File: config.mk
export PLATFORM = asap7
export DESIGN_NAME = nes_rgb_quantizer
export DESIGN_NICKNAME = d
export VERILOG_FILES = /design/src/rtl/nes_rgb_quantizer.sv
export SDC_FILE = /design/constraint.sdc
export NUM_CORES = 1
export LEC_CHECK = 0
export BUFFER_PORTS_ARGS = -buffer_cell BUFx2_ASAP7_75t_R
export CELL_PAD_IN_SITES_DETAIL_PLACEMENT = 0
export CELL_PAD_IN_SITES_GLOBAL_PLACEMENT = 1
export CORE_MARGIN = 2
export CORE_UTILIZATION = 40
export CORNER = BC
export DETAILED_ROUTE_END_ITERATION = 8
export PLACE_DENSITY_LB_ADDON = 0.1
export SYNTH_ARGS = -nofsm -noshare
export SYNTH_HDL_FRONTEND = slang
export SYNTH_SLANG_ARGS = --single-unit
File: constraint.sdc
# times in ps, capacitances in fF
create_clock -name CLK -period 840 [get_ports CLK]
set_input_delay 84 -clock CLK [delete_from_list [all_inputs] [get_ports CLK]]
set_output_delay 84 -clock CLK [all_outputs]
set_load 1 [all_outputs]
File: src/rtl/nes_rgb_quantizer.sv
// -----------------------------------------------------------------------------
// nes_rgb_quantizer
//
// Maps a 12-bit RGB colour onto the nearest entry of the 64-entry NES master
// palette. One palette entry is scored per clock (squared Euclidean distance),
// and the lowest-index entry with the smallest distance wins.
//
// Optional feature (macro QUANT_EARLY_EXIT_EN):
//   when defined, the scan stops at the first entry with distance 0.
//   When undefined, every request takes exactly 64 cycles.
//
// Ports:
//   CLK        system clock, rising edge
//   RESET      asynchronous active-low reset
//   in_valid   request strobe, rgb_in valid
//   in_ready   request accepted when high (IDLE only)
//   rgb_in     [11:8] R, [7:4] G, [3:0] B
//   out_valid  result available
//   out_ready  consumer accepts the result
//   out_index  nearest palette index (held after the handshake)
//   out_exact  winning distance was zero
//   busy       search in progress or result pending
// -----------------------------------------------------------------------------
module nes_rgb_quantizer #(
  parameter int DIST_W = 10
) (
  input  logic        CLK,
  input  logic        RESET,
  input  logic        in_valid,
  output logic        in_ready,
  input  logic [11:0] rgb_in,
  output logic        out_valid,
  input  logic        out_ready,
  output logic [5:0]  out_index,
  output logic        out_exact,
  output logic        busy
);

  typedef enum logic [1:0] {
    ST_IDLE   = 2'd0,
    ST_SEARCH = 2'd1,
    ST_DONE   = 2'd2
  } state_t;

  // Master palette ROM, one 12-bit RGB value per index.
  function automatic logic [11:0] palette_rom(input logic [5:0] idx);
    logic [11:0] c;
    case (idx)
      6'h00: c = 12'h333; 6'h01: c = 12'h014; 6'h02: c = 12'h006; 6'h03: c = 12'h326;
      6'h04: c = 12'h403; 6'h05: c = 12'h503; 6'h06: c = 12'h510; 6'h07: c = 12'h420;
      6'h08: c = 12'h320; 6'h09: c = 12'h120; 6'h0A: c = 12'h031; 6'h0B: c = 12'h040;
      6'h0C: c = 12'h022; 6'h0D: c = 12'h000; 6'h0E: c = 12'h000; 6'h0F: c = 12'h000;
      6'h10: c = 12'h555; 6'h11: c = 12'h036; 6'h12: c = 12'h027; 6'h13: c = 12'h407;
      6'h14: c = 12'h507; 6'h15: c = 12'h704; 6'h16: c = 12'h700; 6'h17: c = 12'h630;
      6'h18: c = 12'h430; 6'h19: c = 12'h140; 6'h1A: c = 12'h040; 6'h1B: c = 12'h053;
      6'h1C: c = 12'h044; 6'h1D: c = 12'h000; 6'h1E: c = 12'h000; 6'h1F: c = 12'h000;
      6'h20: c = 12'h777; 6'h21: c = 12'h357; 6'h22: c = 12'h447; 6'h23: c = 12'h637;
      6'h24: c = 12'h707; 6'h25: c = 12'h737; 6'h26: c = 12'h740; 6'h27: c = 12'h750;
      6'h28: c = 12'h660; 6'h29: c = 12'h360; 6'h2A: c = 12'h070; 6'h2B: c = 12'h276;
      6'h2C: c = 12'h077; 6'h2D: c = 12'h000; 6'h2E: c = 12'h000; 6'h2F: c = 12'h000;
      6'h30: c = 12'h777; 6'h31: c = 12'h567; 6'h32: c = 12'h657; 6'h33: c = 12'h757;
      6'h34: c = 12'h747; 6'h35: c = 12'h755; 6'h36: c = 12'h764; 6'h37: c = 12'h772;
      6'h38: c = 12'h773; 6'h39: c = 12'h572; 6'h3A: c = 12'h473; 6'h3B: c = 12'h276;
      6'h3C: c = 12'h467; 6'h3D: c = 12'h000; 6'h3E: c = 12'h000; 6'h3F: c = 12'h000;
      default: c = 12'h000;
    endcase
    return c;
  endfunction

  // Square of a 5-bit signed channel difference; magnitude is at most 15,
  // so the square always fits in 8 bits.
  function automatic logic [7:0] chan_sq(input logic [3:0] a, input logic [3:0] b);
    logic signed [4:0] d;
    logic        [4:0] m;
    d = $signed({1'b0, a}) - $signed({1'b0, b});
    m = d[4] ? (5'd0 - d) : d;
    return {4'd0, m[3:0]} * {4'd0, m[3:0]};
  endfunction

  // Squared distance between two 12-bit colours, no saturation.
  function automatic logic [DIST_W-1:0] rgb_dist(input logic [11:0] a, input logic [11:0] b);
    return DIST_W'(chan_sq(a[11:8], b[11:8]))
         + DIST_W'(chan_sq(a[7:4],  b[7:4]))
         + DIST_W'(chan_sq(a[3:0],  b[3:0]));
  endfunction

  state_t              state_r;
  state_t              state_next_s;
  logic [11:0]         rgb_r;
  logic [5:0]          ptr_r;
  logic [DIST_W-1:0]   best_dist_r;
  logic [5:0]          best_idx_r;
  logic                in_ready_r;
  logic                out_valid_r;
  logic                busy_r;
  logic [5:0]          out_index_r;
  logic                out_exact_r;

  logic [DIST_W-1:0]   cand_dist_s;
  logic                better_s;
  logic [DIST_W-1:0]   new_best_dist_s;
  logic [5:0]          new_best_idx_s;
  logic                last_s;
  logic                hit_s;
  logic                finish_s;

  // Score the current entry and pick the next state.
  always_comb begin
    state_next_s    = state_r;
    cand_dist_s     = rgb_dist(rgb_r, palette_rom(ptr_r));
    better_s        = (cand_dist_s < best_dist_r);
    new_best_dist_s = better_s ? cand_dist_s : best_dist_r;
    new_best_idx_s  = better_s ? ptr_r : best_idx_r;
    last_s          = (ptr_r == 6'd63);
`ifdef QUANT_EARLY_EXIT_EN
    // The first zero-distance entry is the lowest-index exact match and
    // cannot be beaten by anything later in the table.
    hit_s           = (cand_dist_s == {DIST_W{1'b0}});
`else
    hit_s           = 1'b0;
`endif
    finish_s        = last_s | hit_s;

    case (state_r)
      ST_IDLE: begin
        if (in_valid) begin
          state_next_s = ST_SEARCH;
        end else begin
          state_next_s = ST_IDLE;
        end
      end
      ST_SEARCH: begin
        if (finish_s) begin
          state_next_s = ST_DONE;
        end else begin
          state_next_s = ST_SEARCH;
        end
      end
      ST_DONE: begin
        if (out_ready) begin
          state_next_s = ST_IDLE;
        end else begin
          state_next_s = ST_DONE;
        end
      end
      default: state_next_s = ST_IDLE;
    endcase
  end

  // State, datapath and registered handshake outputs.
  always_ff @(posedge CLK or negedge RESET) begin
    if (!RESET) begin
      state_r     <= ST_IDLE;
      rgb_r       <= 12'h000;
      ptr_r       <= 6'd0;
      best_dist_r <= {DIST_W{1'b1}};
      best_idx_r  <= 6'd0;
      in_ready_r  <= 1'b1;
      out_valid_r <= 1'b0;
      busy_r      <= 1'b0;
      out_index_r <= 6'd0;
      out_exact_r <= 1'b0;
    end else begin
      state_r     <= state_next_s;
      // Flags track the state being entered so they line up with state_r.
      in_ready_r  <= (state_next_s == ST_IDLE);
      busy_r      <= (state_next_s != ST_IDLE);
      out_valid_r <= (state_next_s == ST_DONE);

      case (state_r)
        ST_IDLE: begin
          if (in_valid) begin
            rgb_r       <= rgb_in;
            ptr_r       <= 6'd0;
            best_dist_r <= {DIST_W{1'b1}};
            best_idx_r  <= 6'd0;
          end
        end
        ST_SEARCH: begin
          best_dist_r <= new_best_dist_s;
          best_idx_r  <= new_best_idx_s;
          if (finish_s) begin
            // Result registers load once and stay put until the next search ends.
            out_index_r <= new_best_idx_s;
            out_exact_r <= (new_best_dist_s == {DIST_W{1'b0}});
          end else begin
            ptr_r <= ptr_r + 6'd1;
          end
        end
        default: begin
        end
      endcase
    end
  end

  assign in_ready  = in_ready_r;
  assign out_valid = out_valid_r;
  assign busy      = busy_r;
  assign out_index = out_index_r;
  assign out_exact = out_exact_r;

endmodule

File: asap7_excerpts/config.mk
# From asap7/config.mk (excerpt)
# The design's config.mk overrides what is set with ?=.
export DONT_USE_CELLS          = *x1p*_ASAP7* *xp*_ASAP7*
export DONT_USE_CELLS          += SDF* ICG*
export MIN_ROUTING_LAYER       ?= M2
export MIN_CLK_ROUTING_LAYER   ?= M4
export MAX_ROUTING_LAYER       ?= M7
File: asap7_excerpts/tech.lef
# From asap7/lef/asap7_tech_1x_201209.lef (excerpt)
LAYER M1
  TYPE ROUTING ;
  DIRECTION VERTICAL ;
  PITCH 0.036 ;
  WIDTH 0.018 ;
END M1
LAYER M2
  TYPE ROUTING ;
  DIRECTION HORIZONTAL ;
  WIDTH 0.018 ;
  PITCH 0.045 0.036 ;
END M2
LAYER M3
  TYPE ROUTING ;
  DIRECTION VERTICAL ;
  PITCH 0.036 ;
  WIDTH 0.018 ;
END M3
LAYER M4
  TYPE ROUTING ;
  DIRECTION HORIZONTAL ;
  PITCH 0.048 ;
  WIDTH 0.024 ;
END M4
LAYER M5
  TYPE ROUTING ;
  DIRECTION VERTICAL ;
  PITCH 0.048 ;
  WIDTH 0.024 ;
END M5
LAYER M6
  TYPE ROUTING ;
  DIRECTION HORIZONTAL ;
  PITCH 0.064 ;
  WIDTH 0.032 ;
END M6
LAYER M7
  TYPE ROUTING ;
  DIRECTION VERTICAL ;
  PITCH 0.064 ;
  WIDTH 0.032 ;
  TYPE ROUTING ;
  DIRECTION VERTICAL ;
END M7
# From asap7/lef/asap7sc7p5t_28_R_1x_220121a.lef (excerpt)
SITE asap7sc7p5t
  CLASS CORE ;
  SIZE 0.054 BY 0.270 ;
END asap7sc7p5t
File: asap7_excerpts/setRC.tcl
# From asap7/setRC.tcl (excerpt)
# Resistance in kohm and capacitance in fF, per um of wire. Final timing uses extracted values instead.
set_layer_rc -layer M2 -resistance 4.62311E-02 -capacitance 1.84542E-01
set_layer_rc -layer M3 -resistance 3.63251E-02 -capacitance 1.53955E-01
set_layer_rc -layer M4 -resistance 2.03083E-02 -capacitance 1.89434E-01
set_layer_rc -layer M5 -resistance 1.93005E-02 -capacitance 1.71593E-01
set_layer_rc -layer M6 -resistance 1.18619E-02 -capacitance 1.76146E-01
set_layer_rc -layer M7 -resistance 1.25311E-02 -capacitance 1.47030E-01
set_wire_rc -signal -resistance 3.23151E-02 -capacitance 1.73323E-01
set_wire_rc -clock -resistance 5.13971E-02 -capacitance 1.44549E-01
File: asap7_excerpts/cells.lib
/* Excerpt of the cell library that the flow read, with its values unchanged. It holds, for a
   selection of cell families, the type with the most total area after synthesis (run 1). Some cells
   of the worst setup path after synthesis (run 1) are included. Delay tables are given for some
   arcs of that path. Where several tables fit an arc's edges, the slowest sets its delay; tables
   that set no delay on this path are left out. All files have the units and conditions of the
   first. Everything else is left out. */
/* asap7/lib/NLDM/asap7sc7p5t_AO_RVT_FF_nldm_211120.lib.gz */
library (asap7sc7p5t_AO_RVT_FF_nldm_211120) {
  delay_model : table_lookup;
  capacitive_load_unit (1,ff);
  leakage_power_unit : "1pW";
  time_unit : "1ps";
  voltage_unit : "1V";
  nom_temperature : 0;
  nom_voltage : 0.77;
  operating_conditions (PVT_0P77V_0C) {
    process : 1;
    temperature : 0;
    voltage : 0.77;
  }
  cell (AO21x1_ASAP7_75t_R) {
    area : 0.08748;
    leakage_power () {
      value : 82.0151;
    }
    pin (Y) {
      direction : output;
      function : "(A1 * A2) + (B)";
    }
    pin (A1) {
      direction : input;
      capacitance : 0.620008;
    }
    pin (A2) {
      direction : input;
      capacitance : 0.634173;
    }
    pin (B) {
      direction : input;
      capacitance : 0.634463;
    }
  }
}
/* asap7/lib/NLDM/asap7sc7p5t_INVBUF_RVT_FF_nldm_220122.lib.gz */
library (asap7sc7p5t_INVBUF_RVT_FF_nldm_211120) {
  lu_table_template (delay_template_7x7_x1) {
    variable_1 : input_net_transition;
    variable_2 : total_output_net_capacitance;
  }
  cell (BUFx3_ASAP7_75t_R) {
    area : 0.08748;
    pin (Y) {
      direction : output;
      function : "A";
      timing () {
        related_pin : "A";
        timing_sense : positive_unate;
        timing_type : combinational;
        cell_fall (delay_template_7x7_x1) {
          index_1 ("5, 10, 20, 40, 80, 160, 320");
          index_2 ("1.44, 2.88, 5.76, 11.52, 23.04, 46.08, 92.16");
          values ( \
            "12.1753, 13.7857, 16.5021, 21.2998, 30.376, 48.2728, 83.9723", \
            "13.7892, 15.4008, 18.1104, 22.91, 31.9999, 49.9048, 85.5989", \
            "16.8735, 18.4813, 21.196, 26.0084, 35.091, 52.977, 88.6855", \
            "21.4569, 23.1935, 26.0286, 30.9357, 40.0614, 57.9568, 93.6266", \
            "27.9178, 29.7985, 32.795, 37.8172, 47.0131, 64.9496, 100.498", \
            "36.7644, 38.8452, 42.1467, 47.4446, 56.6964, 74.5096, 110.114", \
            "49.6091, 51.953, 55.6697, 61.3955, 71.0156, 88.8578, 124.479" \
          );
        }
      }
    }
    pin (A) {
      direction : input;
      capacitance : 0.693513;
    }
  }
}
/* asap7/lib/NLDM/asap7sc7p5t_SIMPLE_RVT_FF_nldm_211120.lib.gz */
library (asap7sc7p5t_SIMPLE_RVT_FF_nldm_250407) {
  lu_table_template (delay_template_7x7) {
    variable_1 : input_net_transition;
    variable_2 : total_output_net_capacitance;
  }
  cell (FAx1_ASAP7_75t_R) {
    area : 0.20412;
    cell_leakage_power : 145.43;
    leakage_power () {
      value : 145.43;
    }
    pin (CON) {
      direction : output;
      function : "(!A * !B) + (!A * !CI) + (!B * !CI)";
      timing () {
        related_pin : "CI";
        timing_sense : negative_unate;
        timing_type : combinational;
        when : "(A * !B)";
        cell_fall (delay_template_7x7) {
          index_1 ("5, 10, 20, 40, 80, 160, 320");
          index_2 ("0.72, 1.44, 2.88, 5.76, 11.52, 23.04, 46.08");
          values ( \
            "10.9892, 14.0294, 19.9788, 31.7355, 55.1373, 101.879, 195.346", \
            "12.4386, 15.5025, 21.48, 33.2613, 56.6808, 103.44, 196.913", \
            "15.3452, 18.5059, 24.4997, 36.3204, 59.7828, 106.553, 200.036", \
            "19.2568, 23.4233, 30.4684, 42.4802, 65.9482, 112.765, 206.252", \
            "24.2047, 29.6151, 38.8998, 53.9053, 78.3794, 125.249, 218.742", \
            "30.1801, 37.2975, 49.3791, 69.267, 100.411, 150.234, 243.798", \
            "37.2115, 46.3424, 62.2412, 88.3059, 129.615, 193.806, 293.949" \
          );
        }
      }
    }
    pin (SN) {
      direction : output;
      function : "(A * B * !CI) + (A * !B * CI) + (!A * B * CI) + (!A * !B * !CI)";
    }
    pin (A) {
      direction : input;
      capacitance : 2.04328;
    }
    pin (B) {
      direction : input;
      capacitance : 2.24198;
    }
    pin (CI) {
      direction : input;
      capacitance : 1.65129;
    }
  }
  cell (XNOR2x2_ASAP7_75t_R) {
    area : 0.16038;
    cell_leakage_power : 154.365;
    leakage_power () {
      value : 154.365;
    }
    pin (Y) {
      direction : output;
      function : "(A * B) + (!A * !B)";
    }
    pin (A) {
      direction : input;
      capacitance : 1.08224;
    }
    pin (B) {
      direction : input;
      capacitance : 1.01434;
    }
  }
}
/* asap7/lib/NLDM/asap7sc7p5t_SEQ_RVT_FF_nldm_220123.lib */
library (asap7sc7p5t_SEQ_RVT_FF_nldm_220123) {
  lu_table_template (delay_template_7x7) {
    variable_1 : input_net_transition;
    variable_2 : total_output_net_capacitance;
  }
  cell (DFFASRHQNx1_ASAP7_75t_R) {
    area : 0.37908;
    leakage_power () {
      value : 190.671;
    }
    pin (QN) {
      direction : output;
      function : "IQN";
      timing () {
        related_pin : "CLK";
        timing_sense : non_unate;
        timing_type : rising_edge;
        cell_fall (delay_template_7x7) {
          index_1 ("5, 10, 20, 40, 80, 160, 320");
          index_2 ("0.72, 1.44, 2.88, 5.76, 11.52, 23.04, 46.08");
          values ( \
            "36.5224, 40.4407, 46.7566, 56.3899, 71.9257, 99.6584, 153.253", \
            "38.0546, 41.9779, 48.2945, 57.9249, 73.4601, 101.169, 154.744", \
            "40.8568, 44.7739, 51.0991, 60.73, 76.2625, 103.966, 157.508", \
            "45.0069, 48.9207, 55.2367, 64.8754, 80.4174, 108.155, 161.747", \
            "50.5199, 54.4289, 60.7485, 70.3828, 85.9414, 113.695, 167.257", \
            "57.7569, 61.6462, 67.9493, 77.5765, 93.1119, 120.851, 174.49", \
            "66.8251, 70.6945, 76.9778, 86.5942, 102.135, 129.85, 183.41" \
          );
        }
      }
    }
    pin (CLK) {
      direction : input;
      capacitance : 0.503152;
    }
    pin (D) {
      direction : input;
      capacitance : 0.623429;
    }
    pin (RESETN) {
      direction : input;
      capacitance : 0.802909;
    }
    pin (SETN) {
      direction : input;
      capacitance : 1.16446;
    }
    ff (IQN,IQNN) {
      clear : "!SETN";
      clocked_on : "CLK";
      next_state : "!D";
      preset : "!RESETN";
    }
  }
}
Word-level counts from Yosys, hierarchy flattened

Memory sizes are Yosys's and may differ from the RTL's.
Index checks and enable logic that the tools add are counted.

Flip-flop bits (word level): 46
Bits in read-only memories: 576
Output and inout port bits: 10
Memories kept: 1

Add/subtract/negate cells: 9
Multipliers: 3
Order comparisons: 1
Equality and inequality tests: 6
Multiplexer cells: 15
Reduce and logical (&&, ||, !) cells: 9

Memory list:

| name            | depth | bits a word | read ports | clocked after Yosys merged registers in | wr ports | line | source |
|---|---|---|---|---|---|---|---|
| (no name shown) | 64    | 9           | 1          | 0                                       | 0        | 48   | `case (idx)` |

Operators by type and width:

| cell                | number |
|---|---|
| $mul 4x4->8         | 3 |
| $pmux 6 s2          | 2 |
| $mux 10             | 2 |
| $pmux 10 s2         | 1 |
| $mux 6              | 3 |
| $sub 4x4->5         | 3 |
| $mux 4              | 3 |
| $sub 1x4->4 const A | 3 |
| $add 9x8->10        | 1 |
| $logic_not 10->1    | 1 |
| $lt 10x10->1        | 1 |
| $add 8x8->9         | 1 |
| $add 6x1->6 const B | 1 |
| $eq 6x6->1 const B  | 1 |
| $pmux 2 s3          | 1 |
| $reduce_and 2->1    | 3 |
| $eq 2x2->1 const B  | 2 |
| $logic_not 2->1     | 2 |
| $mux 2              | 2 |
| $ne 2x2->1 const B  | 2 |
| $reduce_bool 2->1   | 2 |
| $reduce_and 3->1    | 1 |
| $eq 2x1->1 const B  | 1 |
| $mux 1              | 1 |

Depth between registers and ports, before layout

Gate-level depths: netlist (run 1).
An unclocked memory read counts as a cell.

Depth after elaboration: 10
Gate-level depth with buffers: 37
Mapped depth without buffers: 33

Worst setup path before layout (run 1)

OpenSTA, ideal clock, no wires.

Path kind: flip-flop to flip-flop
Start point: register ptr_r[2]
End point: register best_idx_r[1]
Setup time: 15.0 ps
Data arrival time: 777.4 ps
Slack: 47.6 ps
Stages on the path, launching flop included: 32
Clock period less this slack: 792.4 ps
Path through: DFFASRHQNx1 -> BUFx6f -> BUFx3 -> BUFx2 -> OA211x2 -> AO221x1 -> BUFx2 -> FAx1 -> INVx1 -> FAx1 -> NAND2x1 -> OR2x2 -> INVx1 -> FAx1 -> FAx1 -> FAx1 -> INVx1 -> FAx1 -> FAx1 -> NAND2x1 -> FAx1 -> FAx1 -> XOR2x2 -> XNOR2x2 -> OA22x2 -> OR2x2 -> NAND3x1 -> OA31x2 -> BUFx4f -> OR3x1 -> OA21x2 -> AO32x1

Longest elaborated chain between the ends: 10

Ends and longest elaborated chain:

| what                     | line | source |
|---|---|---|
| start: declaration       | 90   | `logic [5:0] ptr_r;` |
| start signal: assignment | 187  | `ptr_r <= ptr_r + 6'd1;` |
| $mem_v2 64x9 (*)         | -    |  |
| $sub 4x4->5              | 75   | `d = $signed({1'b0, a}) - $signed({1'b0, b});` |
| $sub 1x4->4              | 76   | `m = d[4] ? (5'd0 - d) : d;` |
| $mux 4                   | 76   |  |
| $mul 4x4->8              | 77   | `return {4'd0, m[3:0]} * {4'd0, m[3:0]};` |
| $add 8x8->9              | 83   | `+ DIST_W'(chan_sq(a[7:4], b[7:4]))` |
| $add 9x8->10 (*)         | 84   | `+ DIST_W'(chan_sq(a[3:0], b[3:0]));` |
| $lt 10x10->1 (*)         | 111  | `better_s = (cand_dist_s < best_dist_r);` |
| $mux 6 (*)               | 113  | `new_best_idx_s = better_s ? ptr_r : best_idx_r;` |
| $pmux 6 s2 (*)           | 170  | `case (state_r)` |
| end signal: assignment   | 181  | `best_idx_r <= new_best_idx_s;` |
| end: declaration         | 92   | `logic [5:0] best_idx_r;` |

Every way passes the cells marked *; elsewhere a longest branch is shown, timed or not.
A chain may end at the register's enable or synchronous reset.

Final worst setup path (run 1)

Start point: register ptr_r[5]
End point: register best_idx_r[1]

Same word-level chain as after synthesis.

Cells and area after synthesis (run 1), for the excerpt's cell types

Cells by type:

| cell                          | number | total area (um2) |
|---|---|---|
| DFFASRHQNx1                   | 45     | 17.059 |
| FAx1                          | 26     | 5.307 |
| XNOR2x2                       | 23     | 3.689 |
| AO21x1                        | 42     | 3.674 |
| BUFx3                         | 6      | 0.525 |
| types not in the excerpt (41) | 381    | 36.246 |
| total                         | 523    | 66.499 |

Cell delays on the worst setup path before layout (run 1)

OpenSTA, ideal clock, no wires.

Path kind: flip-flop to flip-flop
Clock arrival at the launching flip-flop: 0.0 ps

Arc by arc:

| cell             | arc       | transitions  | input transition (ps) | load capacitance (fF) | arc delay (ps) |
|---|---|---|---|---|---|
| DFFASRHQNx1      | CLK -> QN | rise -> fall | 0.0                   | 3.70                  | 47.9 |
| BUFx6f           | A -> Y    | fall -> fall | 30.7                  | 8.29                  | 21.7 |
| BUFx3            | A -> Y    | fall -> fall | 11.2                  | 9.16                  | 21.3 |
| BUFx2            | A -> Y    | fall -> fall | 18.2                  | 7.48                  | 25.7 |
| OA211x2          | B -> Y    | fall -> fall | 21.5                  | 0.53                  | 29.0 |
| AO221x1          | C -> Y    | fall -> fall | 9.0                   | 0.58                  | 21.4 |
| BUFx2            | A -> Y    | fall -> fall | 8.2                   | 2.73                  | 16.4 |
| FAx1             | CI -> CON | fall -> rise | 10.1                  | 0.68                  | 14.7 |
| INVx1            | A -> Y    | rise -> fall | 27.8                  | 2.90                  | 16.1 |
| FAx1             | CI -> CON | fall -> rise | 20.2                  | 1.08                  | 20.0 |
| NAND2x1          | B -> Y    | rise -> fall | 34.8                  | 3.77                  | 18.8 |
| OR2x2            | B -> Y    | fall -> fall | 25.4                  | 2.93                  | 24.5 |
| [... 9 more ...] | -         | -            | -                     | -                     | - |
| FAx1             | CI -> CON | rise -> fall | 21.9                  | 2.73                  | 24.4 |
| FAx1             | CI -> CON | fall -> rise | 42.1                  | 0.92                  | 24.7 |
| XOR2x2           | A -> Y    | rise -> rise | 36.7                  | 1.01                  | 30.0 |
| XNOR2x2          | B -> Y    | rise -> fall | 8.3                   | 2.35                  | 27.0 |
| OA22x2           | A2 -> Y   | fall -> fall | 10.9                  | 0.57                  | 17.7 |
| OR2x2            | B -> Y    | fall -> fall | 7.0                   | 2.80                  | 19.1 |
| NAND3x1          | A -> Y    | fall -> rise | 11.4                  | 1.16                  | 10.4 |
| OA31x2           | A3 -> Y   | rise -> rise | 17.2                  | 4.33                  | 26.6 |
| BUFx4f           | A -> Y    | rise -> rise | 18.2                  | 7.35                  | 19.5 |
| OR3x1            | B -> Y    | rise -> rise | 14.3                  | 0.64                  | 12.6 |
| OA21x2           | B -> Y    | rise -> rise | 6.9                   | 1.17                  | 16.1 |
| AO32x1           | A3 -> Y   | rise -> rise | 8.2                   | 0.62                  | 17.2 |

Data arrival time: 777.4 ps
Data required time: 825.0 ps
Slack: 47.6 ps

==> flow_summary.ini, run 1 <==
[logic_synthesis]
synth_simple_gate_area_share = 0.212
synth_xor_area_frac = 0.0798
async_reset_ff_frac = 1.00
synth.avg_cell_area_um2 = 0.127
synth-seq-cells = 45
seq_area_frac_synth = 0.257
synth_compound_area_frac = 0.255
synth_comb_area_leader = compound AO/OA/AOI/OAI gates
synthCells = 523
synth.distinct_cells = 46
yosysWarnings = 1
netlist_area_um2 = 66.5
synth-main-ff-cell = DFFASRHQNx1
synthAdderAreaFrac = 0.0995

[run]
max_cap_viol_count = 0

[floorplanning]
fp.dieH_um = 16.9
die_w_um = 16.9
core_area_um2 = 162
initial_utilization = 0.409
num_io_pins = 26
rows = 47
dieArea_um2 = 285

[global_routing]
grt_max_degree = 46
grt_util_m4 = 0.0134
grt_overflow_total = 0
first_global_vias = 4311
grtUsagem2 = 0.141
grt_busiest_layer = M2
track_usage = 0.0596
grt_pass1_wl_mm = 2.22
grt_util_m3 = 0.122

[clock_tree]
clock-root-buffer = BUFx4
cts_buffers = 5
insertion_delay_ps = 46
htree_num_levels = 2
clk_pin_slew_worst_paths_ps = 23
clock-sinks = 45
cts_hold_buf = 0
clockBufferDepth = 2
cts_tree = done

[cells_and_area]
drive_gt1_frac = 0.339
syn2layout_area_growth_pct = 11.1
design_area_um2 = 73.9
nFillCells = 812
antennaDiodeCount = 0
layout.nets = 636

[worst_setup_path]
worstPathArrival_ps = 844
cp_slowest_stage_delay_ps = 55
cpMaxStageDelayCell = DFFASRHQNx1
cp-start-kind = register
crit_path_frequent_cell = FAx1
crit_type = reg -> reg
endpoint_kind = register
critPathMaxFanout = 19
worst-endpoint-required_ps = 873

[sta]
worstMarginPinSlew_ps = 201
fin_worst_skew_ps = 3.54
setup_viol = 0
fmax_ghz = 1.23
fin_crit_ps = 811
finalHoldViolCount = 0
finalWorstSetupSlack_ps = 28.6
slew_viol_final = 0
max_slew_margin = 0.372
finalCritPeriodShare = 0.966

[outcome]
status = finished clean

[drt]
viasPerCell = 7.08
post-route-drc-count = 0
num_vias = 4878
ant_nets = 0
wirelength_mm = 1.41
wire_per_inst_um = 2.04
dr.pass1.iters = 4
drt_iter0_drc = 127

[placement]
hpwl_mm = 1.06
placed_area_um2 = 71.6
dp_slack_ps = 10.5
portBuffers = 25
gp_congestion = 0.537

[worst_hold_path]
min_path_type = reg -> reg
layout by cell type (no fill, tap or decap), drive strengths merged, types with 2 or more instances in the layout:
cell,synthesis,layout
AOI21,8,8
MAJ,10,10
TIEHI,1,45
OA22,5,5
FA,26,26
NAND3,3,3
AND4,2,2
XNOR2,24,24
OR4,6,6
AO31,3,3
NOR2,26,26
NAND2,25,25
DFFASRHQN,45,45
AO21,42,42
OR3,28,28
OAI21,14,14
AO22,3,3
AO32,11,11
INV,78,80
XOR2,9,9
OR2,16,16
OA211,8,8
AOI211,2,2
BUF,32,58
OA222,2,2
OAI22,3,3
AND5,2,2
AND3,18,18
AOI221,2,2
AND2,24,24
OA21,29,29
AO221,4,4
AOI22,8,8
area by class of cell:
type	instances	area, um^2	share of cell area
multi-input combinational	367	43.1	0.583
sequential	45	17.1	0.231
timing repair buffer	52	4.67	0.0631
inverter	78	3.50	0.0473
tap	94	2.74	0.0371
tie	45	1.97	0.0266
clock buffer	6	0.685	0.00927
clock inverter	2	0.204	0.00276
critical path: cells and delay by family, from the launching register on:
kind | cells | cell delay, ps
fa+ha+maj | 8 | 285
simple gates | 8 | 149
xor+xnor | 5 | 145
compound gates | 5 | 94
buf+inv | 3 | 59
flops | 1 | 55
synthesized netlist by cell type (10+ instances only):
library cell / count / share of area
AO32x1: 11 / 0.019
MAJx2: 10 / 0.020
FAx1: 26 / 0.080
OR3x1: 28 / 0.037
AND3x1: 18 / 0.024
OA21x2: 29 / 0.045
OR2x2: 16 / 0.021
AND2x2: 24 / 0.032
INVx1: 76 / 0.050
AO21x1: 42 / 0.055
BUFx2: 20 / 0.022
DFFASRHQNx1: 45 / 0.26
XNOR2x2: 23 / 0.055
NOR2x1: 24 / 0.032
NAND2x1: 25 / 0.033
OAI21x1: 14 / 0.025
worst paths after layout:
check | start | end | slack (ps) | depth (start not counted)
hold reg to reg | best_dist_r[0]$_DFFE_PN1P_ | best_dist_r[0]$_DFFE_PN1P_ | 42 | 1
hold / removal | best_dist_r[0]$_DFFE_PN1P_ | best_dist_r[0]$_DFFE_PN1P_ | 42 | 1
min in group asynchronous | RESET | rgb_r[6]$_DFFE_PN0P_ | 55 | 1
max in group asynchronous | RESET | best_dist_r[3]$_DFFE_PN1P_ | 695 | 1
setup / recovery | ptr_r[5]$_DFFE_PN0P_ | best_idx_r[1]$_DFFE_PN0P_ | 29 | 29
setup reg to reg | ptr_r[5]$_DFFE_PN0P_ | best_idx_r[1]$_DFFE_PN0P_ | 29 | 29
routing by layer:
layer  vias to the layer above  wire length [um]
M2                        2829               573
M4                          32                84
M1                        1807                 -
M7                           -                 0
M3                         208               712
M5                           2                36
M6                           0                 0
repair_timing:
action / CTS / global route
endpoints found under the setup margin: 0 / 23
setup buffers: 0 / 10
gates resized for setup: 0 / 13
sequential cells by signal, summed over array words and instances (netlist names):
signal / cells
best_dist_r: 10
best_idx_r: 6
busy: 1
in_ready: 1
out_exact: 1
out_index: 6
out_valid: 1
ptr_r: 6
rgb_r: 12
state_r: 1
stage by stage:
step                cells   util  TNS (ps)  hold WS, ps
floorplan             567      -         0         39.4
global placement      670  0.441         0         41.2
detailed placement    670  0.441         0         41.0
CTS                   678  0.446         0         41.7
global route          689  0.455    -0.193         42.7
finish                689  0.455         0         41.8
logic make-up (layout without fill, tap and decap cells):
logic type	count (synthesis)	after routing
simple gates	152	152
fa+ha+maj	36	36
flops	45	45
buf+inv	110	138
other cells	1	45
compound gates	146	146
xor+xnor	33	33
Power of run 1 is not shown: default switching activity piles up to over one toggle a cycle in this logic, so the estimate is an artifact.
==> inputs of run 2 (changes only) <==
Settings changed: CORE_MARGIN 2 to 1.
Clock period 840 ps to 1050 ps, I/O delays scaled along.
==> run 2 against run 1 <==
Setup slack gained 100 ps; die area shrank 22%; wire length shrank 3.5%; worst hold slack lost 0.57 ps; clock-buffer cell count shrank 1; non-clock buffer count shrank 22.
==> flow_summary.ini, run 2 (synthesized netlist as in run 1, its figures left out) <==
[drt]
route.m3.wl_um = 695
viasPerCell = 7.08
wire_per_inst_um = 2.03
wl_m4_um = 56
ant_nets = 0
post-route-drc-count = 0
wl_m2_um = 574
wirelength_mm = 1.36
drt_iter0_drc = 120
num_vias = 4721
dr.pass1.iters = 4

[global_routing]
grt_pass1_wl_mm = 2.16
grt_util_m3 = 0.152
grt_max_degree = 46
grtUsagem2 = 0.181
grt_overflow_total = 0
grt_busiest_layer = M2
grt_util_m4 = 0.0152
first_global_vias = 4285
track_usage = 0.0751

[sta]
hold_ws_ps = 41.2
rsz0062_at_grt = false
max_slew_margin = 0.480
fmax_ghz = 1.09
finalCritPeriodShare = 0.876
fin_worst_skew_ps = 2.92
finalSetupTns_ps = 0
finalHoldViolCount = 0
worstMarginPinSlew_ps = 167
slew_viol_final = 0
setup_viol = 0
fin_crit_ps = 920

[floorplanning]
num_io_pins = 26
fp.dieH_um = 14.9
die_w_um = 14.9
rows = 47
core_area_um2 = 163
dieArea_um2 = 222
initial_utilization = 0.408

[cells_and_area]
design_area_um2 = 71.5
finish.utilization = 0.438
nFillCells = 857
largest_reg_flops = 12
biggestRegsByFlops = rgb_r (12), best_dist_r (10)
layout.nets = 614
syn2layout_area_growth_pct = 7.54
mostFrequentLayoutCells = INVx1 (76), DFFASRHQNx1 (45), TIEHIx1 (45)
top_register = rgb_r
drive_gt1_frac = 0.305
antennaDiodeCount = 0
final_common_cell = INVx1

[worst_setup_path]
cpMaxStageDelayCell = DFFASRHQNx1
critPathMaxFanout = 26
crit_path_frequent_cell = FAx1
r2r-start = ptr_r[0]$_DFFE_PN0P_
worstRegToRegCells = 27
r2r_end = best_dist_r[6]$_DFFE_PN1P_
worst-endpoint-required_ps = 1083
crit_type = reg -> reg
endpoint_kind = register
rrSetupSlack_ps = 130
cp-start-kind = register
worstPathArrival_ps = 953
cp_slowest_stage_delay_ps = 104

[clock_tree]
clock-root-buffer = BUFx4
insertion_delay_ps = 46
cts_tree = done
ctsResizeCount = 0
clock-sinks = 45
cts_buffers = 5
cts_setup_buffers = 0
clockBufferDepth = 2
htree_num_levels = 2
clk_pin_slew_worst_paths_ps = 23
cts_hold_buf = 0

[run]
max_cap_viol_count = 0

[placement]
hpwl_mm = 1.02
gp_congestion = 0.540
placed_area_um2 = 70.5
portBuffers = 25

[worst_hold_path]
whs_path_depth = 1
min_from = best_dist_r[0]$_DFFE_PN1P_
hold_end = best_dist_r[0]$_DFFE_PN1P_
min_path_type = reg -> reg

[outcome]
status = finished clean
## run 2: cell types whose count changed in the layout (fill, tap and decap cells not counted), moves of 2 or more
cell and change:
BUFx3 -13, BUFx6f -5, INVx1 +3, INVx2 -2
## run 2: critical path: cells and delay by family (launching register included)
family / cells / cell delay, ps
adders and majority gates: 8 / 288
AOI/OAI and AO/OA: 5 / 140
xor gates and xnor gates: 5 / 146
and+or+nand+nor: 7 / 153
DFF: 1 / 104
buffers and inverters: 2 / 59
## run 2: worst max path at each step
stage               slack, ps  cells past startpoint            startpoint                         end
floorplan                 258                     31  ptr_r[2]$_DFFE_PN0P_   best_idx_r[1]$_DFFE_PN0P_
global placement          149                     27  ptr_r[0]$_DFFE_PN0P_  best_dist_r[0]$_DFFE_PN1P_
detailed placement        138                     26  ptr_r[0]$_DFFE_PN0P_  best_dist_r[6]$_DFFE_PN1P_
CTS                       133                     26  ptr_r[0]$_DFFE_PN0P_  best_dist_r[6]$_DFFE_PN1P_
global route               90                     26  ptr_r[0]$_DFFE_PN0P_  best_dist_r[0]$_DFFE_PN1P_
finish                    130                     27  ptr_r[0]$_DFFE_PN0P_  best_dist_r[6]$_DFFE_PN1P_
## run 2: per-layer routing
metal | up-vias | share of wire
M7 | - | 0
M6 | 0 | 0
M5 | 0 | 0.023
M4 | 31 | 0.041
M3 | 172 | 0.51
M2 | 2756 | 0.42
M1 | 1762 | -
## run 2: per-stage QoR
stage,setup slack (ps),std cells
final,130,667
after global placement,149,659
after CTS,133,667
after floorplan,258,567
after detailed placement,138,659
after global routing,89.8,667
## run 2: area by class of cell
cell class	count	area (um^2)	area share
inverters	78	3.44	0.0481
multi-input cells	367	43.0	0.601
clock inverters	3	0.525	0.00734
flip-flops and latches	45	17.1	0.239
well taps	94	2.74	0.0383
repair buffers	30	2.26	0.0316
clock buffers	5	0.510	0.00714
tie cells	45	1.97	0.0275
Power of run 2 is left out for the same reason.
==> inputs of run 3 (changes only) <==
Settings changed: CTS_BUF_LIST set to BUFx16f_ASAP7_75t_R.
==> run 3 against run 2 <==
Worst hold slack better by 0.11 ps; non-clock buffer count stayed put; global-route usage about the same; sequential share of layout area shrank 0.36 points; die area is the same; critical path depth is the same; via count is 2.0% lower; clock-buffer cell count stayed put; first-iteration DRC count up 17%; wire length is 0.44% lower; final cell count unchanged; utilization increased by 0.67 points; largest cell class unchanged.
==> flow_summary.ini, run 3 (synthesized netlist as in run 1, its figures left out) <==
[cells_and_area]
top_register = rgb_r
largest_reg_flops = 12
syn2layout_area_growth_pct = 9.19
final-seq-area_um2 = 17.1
design_area_um2 = 72.6
drive_gt1_frac = 0.305
final_common_cell = INVx1
multi_input_area_um2 = 43.0
layout.nets = 614
biggestRegsByFlops = rgb_r (12), best_dist_r (10)
nFillCells = 855
antennaDiodeCount = 0
mostFrequentLayoutCells = INVx1 (76), DFFASRHQNx1 (45), TIEHIx1 (45)

[sta]
rsz0062_at_grt = false
fin_crit_ps = 915
setup_viol = 0
fin_worst_skew_ps = 2.63
hold_ws_ps = 41.4
worstMarginPinSlew_ps = 168
finalSetupTns_ps = 0
fmax_ghz = 1.09
finalHoldViolCount = 0
max_slew_margin = 0.474
finalCritPeriodShare = 0.872
slew_viol_final = 0

[clock_tree]
clock-sinks = 45
clk_pin_slew_worst_paths_ps = 11
cts_buffers = 5
ctsResizeCount = 0
htree_num_levels = 2
cts_tree = done
clock-root-buffer = BUFx16f
clockBufferDepth = 2
insertion_delay_ps = 34
cts_setup_buffers = 0
cts_hold_buf = 0

[drt]
num_vias = 4627
ant_nets = 0
post-route-drc-count = 0
viasPerCell = 6.94
wire_per_inst_um = 2.03
wirelength_mm = 1.35
dr.pass1.iters = 3
drt_iter0_drc = 140

[global_routing]
grt_max_degree = 46
first_global_vias = 4282
track_usage = 0.0755
grt_pass1_wl_mm = 2.17
grt_overflow_total = 0

[worst_setup_path]
worstRegToRegCells = 27
cp-start-kind = register
endpoint_kind = register
cpMaxStageDelayCell = DFFASRHQNx1
crit_path_frequent_cell = FAx1
rrSetupSlack_ps = 135
crit_type = reg -> reg
critPathMaxFanout = 26
worst-endpoint-required_ps = 1069
r2r-start = ptr_r[0]$_DFFE_PN0P_
worstPathArrival_ps = 934
r2r_end = best_dist_r[6]$_DFFE_PN1P_
worst-path-buf-inv = 2
cp_slowest_stage_delay_ps = 101
cp_top_family = adder cells

[floorplanning]
core_area_um2 = 163
fp.dieH_um = 14.9
die_w_um = 14.9
num_io_pins = 26
initial_utilization = 0.408
rows = 47
dieArea_um2 = 222

[placement]
gp_congestion = 0.540
hpwl_mm = 1.02
placed_area_um2 = 70.5
portBuffers = 25

[run]
max_cap_viol_count = 0

[worst_hold_path]
whs_path_depth = 1
hold_end = best_dist_r[0]$_DFFE_PN1P_
min_path_type = reg -> reg
min_from = best_dist_r[0]$_DFFE_PN1P_

[outcome]
status = finished clean
## run 3: cell count changes in the layout (fill, tap and decap cells not counted)
cell,previous run,this run
BUFx4,5,0
BUFx16f,0,5
## run 3: layer usage
metal | vias to the layer above | GRT usage | routed length (um)
M1 | 1762 | - | -
M2 | 2671 | 0.181 | 557
M3 | 166 | 0.153 | 697
M4 | 28 | 0.0152 | 66
M5 | 0 | 0.0172 | 30
M6 | 0 | 0 | 0
M7 | - | 0 | 0
## run 3: worst reg2reg max path, stage delays in order, from the launching register on
cell	delay (ps)
DFFASRHQNx1	101
INVx2	47
AO211x2	30
AND4x2	30
OR2x2	19
FAx1	16
XOR2x2	29
XNOR2x2	25
XNOR2x2	34
AND2x2	25
FAx1	42
FAx1	60
FAx1	41
INVx1	15
FAx1	49
FAx1	31
NAND2x1	21
FAx1	25
FAx1	26
XOR2x2	31
XNOR2x2	28
OA22x2	19
OR2x2	19
NAND3x1	11
OA31x2	38
NOR2x2	32
AO21x1	40
AOI22x1	18
## run 3: layout make-up
type                    count  area share
clock buffers               5      0.0221
clock inverters             3     0.00723
inverters                  78      0.0474
multi-input cells         367       0.592
flip-flops and latches     45       0.235
well taps                  94      0.0378
tie cells                  45      0.0271
repair buffers             30      0.0311
## run 3: how the worst max path moves through the flow
stage	from	endpoint	depth (start not counted)
after detailed placement	ptr_r[0]$_DFFE_PN0P_	best_dist_r[6]$_DFFE_PN1P_	26
after CTS	ptr_r[0]$_DFFE_PN0P_	best_dist_r[6]$_DFFE_PN1P_	26
after global routing	ptr_r[0]$_DFFE_PN0P_	best_dist_r[0]$_DFFE_PN1P_	29
after floorplan	ptr_r[2]$_DFFE_PN0P_	best_idx_r[1]$_DFFE_PN0P_	31
after global placement	ptr_r[0]$_DFFE_PN0P_	best_dist_r[0]$_DFFE_PN1P_	27
final	ptr_r[0]$_DFFE_PN0P_	best_dist_r[6]$_DFFE_PN1P_	27
## run 3: per-stage QoR
step                utilization  cells  setup WS, ps
global placement          0.432    659           149
global route              0.445    667          89.7
floorplan                     -    567           258
detailed placement        0.432    659           138
finish                    0.445    667           135
CTS                       0.445    667           135
Power of run 3 is left out for the same reason.
